### src/rtl/pyramid_mem_arbiter_if.sv
// Read-port bundle between the pyramid engines, the arbiter and the frame/flow buffer.
// The master side is the requester/memory environment; the slave side is the arbiter.
interface pyramid_mem_arbiter_if #(
    parameter int unsigned NUM_REQ = 5,
    parameter int unsigned ADDR_W  = 17,
    parameter int unsigned DATA_W  = 16
);
    logic                        pri_en;
    logic [2:0]                  pri_id;
    logic [NUM_REQ-1:0]          req;
    logic [NUM_REQ*ADDR_W-1:0]   req_addr;
    logic [NUM_REQ-1:0]          gnt;
    logic [NUM_REQ-1:0]          rvalid;
    logic [DATA_W-1:0]           rdata;
    logic                        mem_rd_en;
    logic [ADDR_W-1:0]           mem_rd_addr;
    logic [DATA_W-1:0]           mem_rd_data;
    logic                        busy;

    modport master (
        output pri_en, pri_id, req, req_addr, mem_rd_data,
        input  gnt, rvalid, rdata, mem_rd_en, mem_rd_addr, busy
    );

    modport slave (
        input  pri_en, pri_id, req, req_addr, mem_rd_data,
        output gnt, rvalid, rdata, mem_rd_en, mem_rd_addr, busy
    );
endinterface

### src/rtl/pyramid_mem_arbiter.sv
// Single-port read arbiter for the pyramid engines: stage-owner priority over round-robin,
// one grant per cycle, returns routed back through a fixed-latency ID pipeline.
module pyramid_mem_arbiter #(
    parameter int unsigned NUM_REQ    = 5,
    parameter int unsigned ADDR_W     = 17,
    parameter int unsigned DATA_W     = 16,
    parameter int unsigned RD_LATENCY = 2
) (
    input  logic                  clk,
    input  logic                  rst,
    pyramid_mem_arbiter_if.slave  bus
);
    localparam int unsigned IDX_W = (NUM_REQ > 1) ? $clog2(NUM_REQ) : 1;

    logic [IDX_W-1:0]                  rr_ptr_q, rr_ptr_d;
    logic                              mem_rd_en_q;
    logic [ADDR_W-1:0]                 mem_rd_addr_q;
    logic [RD_LATENCY:0]               pipe_vld_q;
    logic [RD_LATENCY:0][IDX_W-1:0]    pipe_id_q;
    logic [NUM_REQ-1:0]                rvalid_q, rvalid_d;
    logic [DATA_W-1:0]                 rdata_q;

    logic                              pri_hit;
    logic                              gnt_any;
    logic                              rr_grant;
    logic [IDX_W-1:0]                  gnt_idx;
    logic [IDX_W-1:0]                  cand_idx;
    logic [NUM_REQ-1:0]                gnt_vec;
    logic [ADDR_W-1:0]                 sel_addr;

    // Out-of-range pri_id is not an error; it just falls through to round-robin.
    always_comb begin
        pri_hit = 1'b0;
        if (bus.pri_en && (32'(bus.pri_id) < NUM_REQ)) begin
            pri_hit = bus.req[bus.pri_id];
        end
    end

    always_comb begin
        gnt_any  = 1'b0;
        rr_grant = 1'b0;
        gnt_idx  = '0;
        cand_idx = '0;
        if (!rst) begin
            if (pri_hit) begin
                gnt_any = 1'b1;
                gnt_idx = IDX_W'(bus.pri_id);
            end else begin
                for (int unsigned k = 0; k < NUM_REQ; k++) begin
                    cand_idx = IDX_W'((32'(rr_ptr_q) + k) % NUM_REQ);
                    if (!gnt_any && bus.req[cand_idx]) begin
                        gnt_any  = 1'b1;
                        rr_grant = 1'b1;
                        gnt_idx  = cand_idx;
                    end
                end
            end
        end
    end

    always_comb begin
        gnt_vec = '0;
        if (gnt_any) begin
            gnt_vec[gnt_idx] = 1'b1;
        end
    end

    always_comb begin
        rr_ptr_d = rr_ptr_q;
        if (rr_grant) begin
            rr_ptr_d = (32'(gnt_idx) == NUM_REQ - 1) ? '0 : gnt_idx + 1'b1;
        end
    end

    assign sel_addr = bus.req_addr[32'(gnt_idx) * ADDR_W +: ADDR_W];

    always_comb begin
        rvalid_d = '0;
        if (pipe_vld_q[RD_LATENCY]) begin
            rvalid_d[pipe_id_q[RD_LATENCY]] = 1'b1;
        end
    end

    // Reset flushes the ID pipeline, so reads in flight never produce an rvalid.
    always_ff @(posedge clk or posedge rst) begin
        if (rst) begin
            rr_ptr_q      <= '0;
            mem_rd_en_q   <= 1'b0;
            mem_rd_addr_q <= '0;
            pipe_vld_q    <= '0;
            pipe_id_q     <= '0;
            rvalid_q      <= '0;
            rdata_q       <= '0;
        end else begin
            rr_ptr_q    <= rr_ptr_d;
            mem_rd_en_q <= gnt_any;
            if (gnt_any) begin
                mem_rd_addr_q <= sel_addr;
            end
            pipe_vld_q <= {pipe_vld_q[RD_LATENCY-1:0], gnt_any};
            pipe_id_q  <= {pipe_id_q[RD_LATENCY-1:0], gnt_idx};
            rvalid_q   <= rvalid_d;
            if (pipe_vld_q[RD_LATENCY]) begin
                rdata_q <= bus.mem_rd_data;
            end
        end
    end

    assign bus.gnt         = gnt_vec;
    assign bus.rvalid      = rvalid_q;
    assign bus.rdata       = rdata_q;
    assign bus.mem_rd_en   = mem_rd_en_q;
    assign bus.mem_rd_addr = mem_rd_addr_q;
    assign bus.busy        = (|pipe_vld_q) | mem_rd_en_q;

endmodule

### src/flat_wrapper.sv
// flat-port wrapper written by rule: the top's interface ports become plain ports
module pyramid_mem_arbiter_flat 
#(
    parameter int unsigned NUM_REQ    = 5,
    parameter int unsigned ADDR_W     = 17,
    parameter int unsigned DATA_W     = 16,
    parameter int unsigned RD_LATENCY = 2
)
  (clk, rst, bus_pri_en, bus_pri_id, bus_req, bus_req_addr, bus_mem_rd_data, bus_gnt, bus_rvalid, bus_rdata, bus_mem_rd_en, bus_mem_rd_addr, bus_busy);
  pyramid_mem_arbiter_if #(.NUM_REQ(NUM_REQ), .ADDR_W(ADDR_W), .DATA_W(DATA_W)) bus_i ();
  input  logic clk;
  input  logic rst;
  input wire logic [$bits(bus_i.pri_en)-1:0] bus_pri_en;
  input wire logic [$bits(bus_i.pri_id)-1:0] bus_pri_id;
  input wire logic [$bits(bus_i.req)-1:0] bus_req;
  input wire logic [$bits(bus_i.req_addr)-1:0] bus_req_addr;
  input wire logic [$bits(bus_i.mem_rd_data)-1:0] bus_mem_rd_data;
  output wire logic [$bits(bus_i.gnt)-1:0] bus_gnt;
  output wire logic [$bits(bus_i.rvalid)-1:0] bus_rvalid;
  output wire logic [$bits(bus_i.rdata)-1:0] bus_rdata;
  output wire logic [$bits(bus_i.mem_rd_en)-1:0] bus_mem_rd_en;
  output wire logic [$bits(bus_i.mem_rd_addr)-1:0] bus_mem_rd_addr;
  output wire logic [$bits(bus_i.busy)-1:0] bus_busy;
  assign bus_i.pri_en = bus_pri_en;
  assign bus_i.pri_id = bus_pri_id;
  assign bus_i.req = bus_req;
  assign bus_i.req_addr = bus_req_addr;
  assign bus_i.mem_rd_data = bus_mem_rd_data;
  assign bus_gnt = bus_i.gnt;
  assign bus_rvalid = bus_i.rvalid;
  assign bus_rdata = bus_i.rdata;
  assign bus_mem_rd_en = bus_i.mem_rd_en;
  assign bus_mem_rd_addr = bus_i.mem_rd_addr;
  assign bus_busy = bus_i.busy;
  pyramid_mem_arbiter #(.NUM_REQ(NUM_REQ), .ADDR_W(ADDR_W), .DATA_W(DATA_W), .RD_LATENCY(RD_LATENCY)) u_core (.clk(clk), .rst(rst), .bus(bus_i));
endmodule
### config.mk
export PLATFORM = ihp-sg13g2
export DESIGN_NAME = pyramid_mem_arbiter_flat
export DESIGN_NICKNAME = d
export VERILOG_FILES = /design/src/rtl/pyramid_mem_arbiter_if.sv /design/src/rtl/pyramid_mem_arbiter.sv /design/src/flat_wrapper.sv
export SDC_FILE = /design/constraint.sdc
export NUM_CORES = 1
export LEC_CHECK = 0
export BUFFER_PORTS_ARGS = -buffer_cell sg13g2_buf_2
export CORE_UTILIZATION = 47
export DETAILED_ROUTE_END_ITERATION = 7
export HOLD_SLACK_MARGIN = 0.15
export PLACE_DENSITY_LB_ADDON = 0.3
export SETUP_SLACK_MARGIN = 0.4
export SLEW_MARGIN = 0
export SYNTH_ARGS = -nofsm -noshare
export SYNTH_HDL_FRONTEND = slang
export SYNTH_SLANG_ARGS = --single-unit
### constraint.sdc
create_clock -name clk -period 1.8 [get_ports clk]
set_input_delay 0.18 -clock clk [delete_from_list [all_inputs] [get_ports clk]]
set_output_delay 0.18 -clock clk [all_outputs]
set_load 0.01 [all_outputs]
* Word level (Yosys, flattened, before mapping)
Index checks and enable logic that the tools add are counted.
** Word-level totals
- Bits in registers :: 54
- Bits of input ports :: 112
** Operators by class
- Reduce and logical (&&, ||, !) cells :: 12
- Multipliers :: 1
- Mux-type cells :: 48
- Equality and inequality tests :: 1
- Shift-type cells :: 1
- Order comparisons :: 11
- Divide/modulo/power cells :: 5
- $add $sub $neg :: 5
- Bitwise operators :: 1
** Operators by type and width (count)
- modulo 32 x 3 -> 32 bit, second input constant :: 4
- variable part select 85 x 9 -> 17 bit :: 1
- less-than comparator 3 x 4 -> 1 bit, second input constant :: 8
- modulo 3 x 3 -> 32 bit, second input constant :: 1
- two-way mux 1 bit :: 30
- two-way mux 3 bit :: 8
- binary-select mux 1 bit (select 3 bit) :: 6
- two-way mux 5 bit :: 2
- adder 3 x 2 -> 4 bit, second input constant :: 2
- multiplier 3 x 5 -> 8 bit, second input constant :: 1
- logical AND 1 bit :: 7
- demux 1 bit (select 3 bit) :: 2
- greater-or-equal comparator 3 x 1 -> 1 bit, second input constant :: 2
- adder 3 x 1 -> 4 bit, second input constant :: 1
- adder 3 x 3 -> 4 bit, second input constant :: 1
- logical NOT 1 bit :: 4
- adder 3 x 1 -> 3 bit, second input constant :: 1
- equality test 3 bit, second input constant :: 1
- less-than comparator 3 bit, second input constant :: 1
- OR reduction 3 bit :: 1
- OR 1 bit :: 1

* Longest topological paths before layout
Gate-level depths: netlist (run 1).
- Word-level depth :: 31
- Mapped depth :: 15

* Worst setup path after synthesis (run 1)
No wires, ideal clock.
- Kind :: register to output
- Start point :: register u_core.rr_ptr_q[2]
- End point :: output port bus_gnt[0]
- Path slack :: 0.002 ns
- Arrival :: 1.618 ns
- Buffers on the path :: 5
- Cell stages (with the launch flop) :: 14
- Cell sequence :: dfrbpq_1 > buf_16 > mux2_1 > mux2_2 > or2_1 > buf_4 > nand3_1 > nand3b_1 > a221oi_1 > buf_8 > buf_16 > buf_8 > inv_1 > nor4_1
** Between the ends
- Word-level cells in the longest chain between the ends :: 31
- Elaborated cells on any way between the ends :: 55
- Those cells by class :: 4 x add/sub; 5 x div; 2 x order compare; 35 x mux; 9 x reduce/logical
** RTL lines
- from (decl) :: line pyramid_mem_arbiter.sv:15 : logic [IDX_W-1:0] rr_ptr_q, rr_ptr_d;
- from (signal assigned) :: line pyramid_mem_arbiter.sv:95 : rr_ptr_q <= rr_ptr_d;
- branches (longest 23 deep; another with modulo 32 x 3 -> 32 bit)
- two-way mux 3 bit (*) :: line pyramid_mem_arbiter.sv:51 : if (!gnt_any && bus.req[cand_idx]) begin
- two-way mux 3 bit (*) :: line pyramid_mem_arbiter.sv:45 : if (pri_hit) begin
- two-way mux 3 bit (*) :: line pyramid_mem_arbiter.sv:44 : if (!rst) begin
- via u_core.gnt_idx[0] :: line pyramid_mem_arbiter.sv:26 : logic [IDX_W-1:0] gnt_idx;
- less-than comparator 3 x 4 -> 1 bit (implied by the code) / greater-or-equal comparator 3 x 1 -> 1 bit (equally long branches) :: line pyramid_mem_arbiter.sv:64 : gnt_vec[gnt_idx] = 1'b1;
- logical AND 1 bit (implied by the code) :: line pyramid_mem_arbiter.sv:64
- two-way mux 1 bit (implied by the code) :: line pyramid_mem_arbiter.sv:64
- demux 1 bit (select 3 bit) (*) :: line pyramid_mem_arbiter.sv:64
- two-way mux 5 bit (*) :: line pyramid_mem_arbiter.sv:63 : if (gnt_any) begin
- to (decl) :: line flat_wrapper.sv:18 : output wire logic [$bits(bus_i.gnt)-1:0] bus_gnt;
Mark *: on every way through the listed nets, which the timed path passes. The select of a mux whose other input is x is not followed.

* Worst setup path after layout (run 1)
- Start point :: register u_core.rr_ptr_q[2]
- End point :: output port bus_gnt[3]
** Between the ends
- Word-level cells in the longest chain between the ends :: 31
- Elaborated cells on any way between the ends :: 55
- Those cells by class :: 4 x add/sub; 5 x div; 2 x order compare; 35 x mux; 9 x reduce/logical
** RTL lines (line)
- branches (longest 30 deep; another with modulo 32 x 3 -> 32 bit)
- two-way mux 5 bit (*) :: pyramid_mem_arbiter.sv:63
Mark *: on every way between the ends. The select of a mux whose other input is x is not followed.

==> metrics.yaml, run 1 <==
status:
  status: "finished, violations left"
  violations: "setup timing"
global_route:
  globalRouteOverflowTotal: 0
  use_metal4_pct: 0.2096
  grt_start_max_net_pins: 9
  antenna_found_initial: 0
  grt_pass1_wl_mm: 26.94
  use_metal2_pct: 26.02
  grt_use_metal3_pct: 14.62
  grt_pass1_vias: 3916
  grt.total_usage_pct: 9.877
  grt-busiest-layer: "Metal2"
sta:
  tightestPinTransition_ns: 0.2330
  layout_worst_path_cycle_share_pct: 113.0
  min_period_ns: 2.033
  drv_fanout: 0
  rsz0062_at_grt: "true"
  holdWs_ns: 0.1909
  worst_slack_ns: -0.2331
  fin_skew_ns: 0.004719
  final-max-slew-violation-count: 0
  setup_tns_ns: -4.009
  max-slew-margin-rel_pct: 90.71
  fmax_ghz: 0.4919
  hold_violations: 0
  setup_violations: 24
finish:
  fill_cells: 681
  final_cell_mix: "buf_2, buf_1, mux2_1"
  final_common_cell: "buf_2"
  num_antenna_cells: 0
  nets: 802
  synthToLayoutAreaGrowth_pct: 38.08
  layout-drive-gt1-share_pct: 32.52
routing:
  drt_first_iter_violations: 279
  wl_metal4_um: 706
  wire_per_inst_um: 26.01
  drc_errors: 0
  vias: 3868
  wl_metal3_mm: 7.498
  wl_metal2_mm: 9.870
  dr.pass1.iters: 5
  avgViaCountPerCell: 5.565
  ant_nets: 0
  wl_mm: 18.08
power_and_ir_drop:
  power_per_cell_area_nw_per_um2: 622.5
  p_leak_nw: 365.7
  ir_drop_uv: 12250
floorplanning:
  io_pins: 157
  die_w_um: 155.0
  die_height_um: 155.0
  core_area_um2: 14010
  taps: 0
  placementRows: 31
  start_util_pct: 48.35
  fp.dieArea_um2: 24030
clock_network:
  numCtsBuffers: 9
  cts_root_buffer: "buf_4"
  clock-sinks: 53
  cts.reportedPaths.clkPinSlew_ns: 0.05
  cts_max_level: 3
  cts_buffer_depth: 2
  clk_latency_ns: 0.23
  cts_tree: "done"
worst_setup_path:
  criticalPathCategory: "flop to primary output"
  end_kind: "primary output"
  crit_required_ns: 1.62
  critPathLaunch: "u_core.rr_ptr_q[2]"
  r2r_start: "u_core.rr_ptr_q[2]"
  reg2reg_slack_ns: -0.23
  cp_max_fo: 7
  crit_path_start_kind: "flop"
  arrival_ns: 1.85
yosys:
  ys_seq_area_share_pct: 38.34
  synthSimpleGateAreaFrac_pct: 16.45
  synthFlopType: "dfrbpq_1"
  ys_types: 39
  synth.mux.area_fraction_pct: 17.47
  synth_comb_area_leader: "multiplexers"
  synth_area_um2: 6771
  synth_largest_area_cell: "dfrbpq_1"
  ys_seq_elements: 53
  synth-xor-area-share_pct: 0.4287
  synth_area_leaders: "dfrbpq_1, mux2_1, o21ai_1, inv_1, buf_8"
  syn-num-nets: 527
  postSynthAreaPerCell_um2: 16.32
  ys_warn_count: 1
  postSynthCellCount: 415
  synth_compound_area_share_pct: 14.39
  synth_top_cell_area_share_pct: 38.34
worst_hold_path:
  hp-start: "bus_req_addr[80]"
  hold_path.class: "input port to flop"
place:
  dpl.hpwl_mm: 14.44
  pre_cts_slack_ns: -0.1362
  portBuffers: 156
  gp_congestion: 0.5253
run:
  maxCapViolCount: 0
==> per-stage QoR <==
step,instance area (um^2),std cells,power [mW],util (%)
floorplan,6902,415,4.331,-
global placement,8604,645,4.950,61.43
detailed placement,8604,645,5.018,61.43
CTS,9319,693,5.794,66.54
global route,9350,695,6.160,66.76
finish,9350,695,5.820,66.76
==> worst paths after layout <==
kind,cells after the start,endpoint
worst max-delay path,11,bus_gnt[3]
worst min-delay path,4,u_core.bus.mem_rd_addr[12]
worst max register to register,15,u_core.bus.mem_rd_addr[9]
worst min register to register,0,u_core.pipe_id_q[8]
max in group asynchronous,4,u_core.bus.rdata[5]
min in group asynchronous,2,u_core.rr_ptr_q[2]
==> cell type report <==
cell class	instances	area, um^2	share of cell area (%)
Clock inverter	3	16.33	0.1747
Inverter	52	295.7	3.163
Timing Repair Buffer	296	2925	31.28
Sequential cell	53	2600	27.81
Multi-Input combinational cell	278	3353	35.86
Clock buffer	13	159.7	1.708
==> synth_stat cells (all sizes together), types with 9 or more instances <==
cell type,count
buf,32
nor3,9
a21o,11
nand2b,15
a221oi,16
nor2,17
or2,9
nand2,24
o21ai,39
nor2b,11
dfrbpq,53
inv,52
a21oi,25
mux2,63
==> per-layer routing <==
layer	vias up	part of all wire (%)
Metal5	-	0
Metal4	0	3.9
Metal3	107	41
Metal2	1746	55
Metal1	2015	-
==> critical path, cell delays in order (launching register included) <==
cell and delay (ns):
dfrbpq_2 0.24, mux2_1 0.19, mux2_2 0.14, or2_1 0.13, buf_1 0.08, a221oi_1 0.21, nor4_2 0.10, nor3_2 0.10
buf_8 0.10, buf_4 0.10, nor2b_2 0.13, buf_2 0.10
==> registers in the layout (all words and copies together) (netlist names) <==
signal	flops
u_core.bus.rdata	16
u_core.pipe_id_q	9
u_core.bus.mem_rd_addr	17
u_core.bus.rvalid	5
u_core.pipe_vld_q	3
u_core.rr_ptr_q	3
==> cell families after synthesis <==
group / count (synthesis)
AO/OA/AOI/OAI: 93
buffers and inverters: 84
multiplexers: 64
AND/OR/NAND/NOR: 119
flip-flops: 53
XOR/XNOR: 2
==> where the power goes <==
part           internal, mW  switching, mW
clock network         0.215          0.257
logic                  1.70           1.39
registers              2.13          0.137
total                  4.04           1.78
==> repair_timing <==
item	in CTS	in global routing
hold buffers	15	1
endpoints found under the setup margin	29	29
resized for setup	22	2
setup buffers	17	1
pin swaps	15	2
hold endpoints to repair	15	1
Power figures use the tool's default switching activity.
==> inputs of run 2 (changes only) <==
--- a/config.mk
+++ b/config.mk
@@ -9,8 +9,8 @@
 export CORE_UTILIZATION = 47
 export DETAILED_ROUTE_END_ITERATION = 7
 export HOLD_SLACK_MARGIN = 0.15
-export PLACE_DENSITY_LB_ADDON = 0.3
-export SETUP_SLACK_MARGIN = 0.4
+export PLACE_DENSITY = 0.89
+export SETUP_SLACK_MARGIN = 0.3
 export SLEW_MARGIN = 0
 export SYNTH_ARGS = -nofsm -noshare
 export SYNTH_HDL_FRONTEND = slang
==> run 2 against run 1 <==
  * The run still ends with setup timing unresolved
  * Worst hold slack worse by 0.0093 ns
  * Critical path depth is 2 higher
  * Worst setup slack worse by 0.19 ns
  * Cell count is 1.3% higher
  * Critical path type unchanged
==> metrics.yaml, run 2 (same netlist as run 1, synthesis figures left out) <==
floorplanning:
  fp.dieArea_um2: 24030
  die_w_um: 155.0
  start_util_pct: 48.35
  core_area_um2: 14010
  taps: 0
  io_pins: 157
  die_height_um: 155.0
  placementRows: 31
sta:
  rsz0062_at_grt: "true"
  drv_fanout: 0
  fin_skew_ns: 0.01153
  setup_tns_ns: -7.708
  final-max-slew-violation-count: 0
  fmax_ghz: 0.4508
  hold_violations: 0
  max-slew-margin-rel_pct: 89.08
  tightestPinTransition_ns: 0.2738
  setup_violations: 26
  layout_worst_path_cycle_share_pct: 123.2
  min_period_ns: 2.218
  worst_slack_ns: -0.4183
global_route:
  antenna_found_initial: 0
  grt_pass1_vias: 3995
  grt.total_usage_pct: 10.38
  globalRouteOverflowTotal: 0
  grt_pass1_wl_mm: 28.30
  grt_start_max_net_pins: 9
worst_setup_path:
  cpLargestDelayFamily: "buffers and inverters"
  slowest_stage: "dfrbpq_2"
  crit_chain: "buf_1 -> xnor2_1 -> buf_1 -> buf_1 -> nand2b_1 -> and2_1 -> a221oi_1 -> o21ai_1 -> a221oi_1 -> buf_2 -> buf_1 -> nor4_2 -> buf_2"
  r2r_start: "u_core.rr_ptr_q[2]"
  r2r_cells: 15
  cp_max_fo: 7
  endpoint: "bus_gnt[0]"
  path_common_cell: "buf_1"
  criticalPathCategory: "flop to primary output"
  critPathLaunch: "u_core.rr_ptr_q[2]"
  r2r_end: "u_core.bus.mem_rd_addr[3]"
  crit_required_ns: 1.62
  cp.depth: 13
  arrival_ns: 2.04
  crit_path_start_kind: "flop"
  cpPeakStageDelay_ns: 0.26
  reg2reg_slack_ns: -0.40
  end_kind: "primary output"
  cp_num_buf_inv: 6
place:
  place_area_um2: 8511
  pre_cts_slack_ns: -0.1864
  dp.cells: 632
  gp_congestion: 0.5676
  dpl.hpwl_mm: 15.08
  portBuffers: 156
clock_network:
  clock-sinks: 53
  numCtsBuffers: 9
  clk_latency_ns: 0.24
  cts.reportedPaths.clkPinSlew_ns: 0.06
  cts_tree: "done"
  cts_root_buffer: "buf_4"
  cts_max_level: 3
  cts_buffer_depth: 2
power_and_ir_drop:
  power_per_cell_area_nw_per_um2: 650.4
  ir_drop_uv: 11110
  p_leak_nw: 361.1
finish:
  layout-drive-gt1-share_pct: 36.08
  synthToLayoutAreaGrowth_pct: 43.94
  final_common_cell: "buf_2"
  final_cell_mix: "buf_2, buf_1, mux2_1"
  nets: 811
  num_antenna_cells: 0
  fin_area_um2: 9747
  stdcell_count: 704
  largest_reg_flops: 17
routing:
  vias: 4223
  wire_per_inst_um: 29.13
  drc_errors: 0
  wl_mm: 20.51
  avgViaCountPerCell: 5.999
  dr.pass1.iters: 5
  ant_nets: 0
  drt_first_iter_violations: 389
status:
  status: "finished, violations left"
  violations: "setup timing"
worst_hold_path:
  hold_path.class: "input port to flop"
run:
  maxCapViolCount: 0
-- run 2: cell types whose count changed in the layout (fill, tap and decap cells not counted), moves of 3 or more --
| cell | change |
|---|---|
| buf_1 | -8 |
| buf_2 | +6 |
| a21oi_1 | -6 |
| buf_8 | +6 |
| nor2_2 | +3 |
| buf_16 | +4 |
| nor2_1 | -3 |
| a21oi_2 | +6 |
-- run 2: worst min-delay path by stage --
stage	startpoint	endpoint	slack, ns	cells past startpoint
after global routing	bus_req_addr[84]	u_core.bus.mem_rd_addr[16]	0.17	4
after floorplan	u_core.pipe_id_q[0]	u_core.pipe_id_q[3]	0.18	0
after detailed placement	u_core.pipe_id_q[5]	u_core.pipe_id_q[8]	0.19	0
final	bus_req_addr[84]	u_core.bus.mem_rd_addr[16]	0.18	4
after CTS	bus_mem_rd_data[3]	u_core.bus.rdata[3]	0.15	2
after global placement	u_core.pipe_id_q[5]	u_core.pipe_id_q[8]	0.18	0
-- run 2: area by class of cell --
class	instances	area [um^2]
fillers	615	4258
multi-input cells	278	3404
repair buffers	305	3259
flip-flops and latches	53	2600
inverters	52	308.4
clock buffers	13	159.7
clock inverters	3	16.33
-- run 2: repair_timing --
action | CTS | global route
hold endpoints to repair | 12 | 4
endpoints found under the setup margin | 29 | 29
resized for setup | 34 | 41
setup buffers | 29 | 11
pin swaps | 23 | 27
hold buffers | 12 | 4
-- run 2: report_power, final --
part	internal [mW]	total (mW)	switching (mW)
registers	2.13	2.28	0.157
logic	1.99	3.58	1.59
clock network	0.215	0.478	0.264
-- run 2: routing by layer --
| layer | routed length (um) | up-vias | part of all wire, % | global-route usage, % |
|---|---|---|---|---|
| Metal5 | 26 | - | 0.13 | 0 |
| Metal4 | 1327 | 2 | 6.5 | 0 |
| Metal3 | 8485 | 235 | 41 | 15.62 |
| Metal2 | 10670 | 1944 | 52 | 27.26 |
| Metal1 | - | 2042 | - | - |
-- run 2: worst reg2reg max path, delay by kind of cell (launching register included) --
kind	cells	stage delay [ns]
AO/OA/AOI/OAI	5	0.81
buffers and inverters	6	0.61
flip-flops	1	0.26
AND/OR/NAND/NOR	3	0.25
XOR/XNOR	1	0.14
-- run 2: stage by stage --
step	hold WS (ns)	power (mW)	util [%]
floorplan	0.1836	4.311	-
global placement	0.1849	4.972	60.77
detailed placement	0.1866	5.073	60.77
CTS	0.1508	5.864	66.55
global route	0.1694	6.636	69.59
finish	0.1816	6.340	69.59
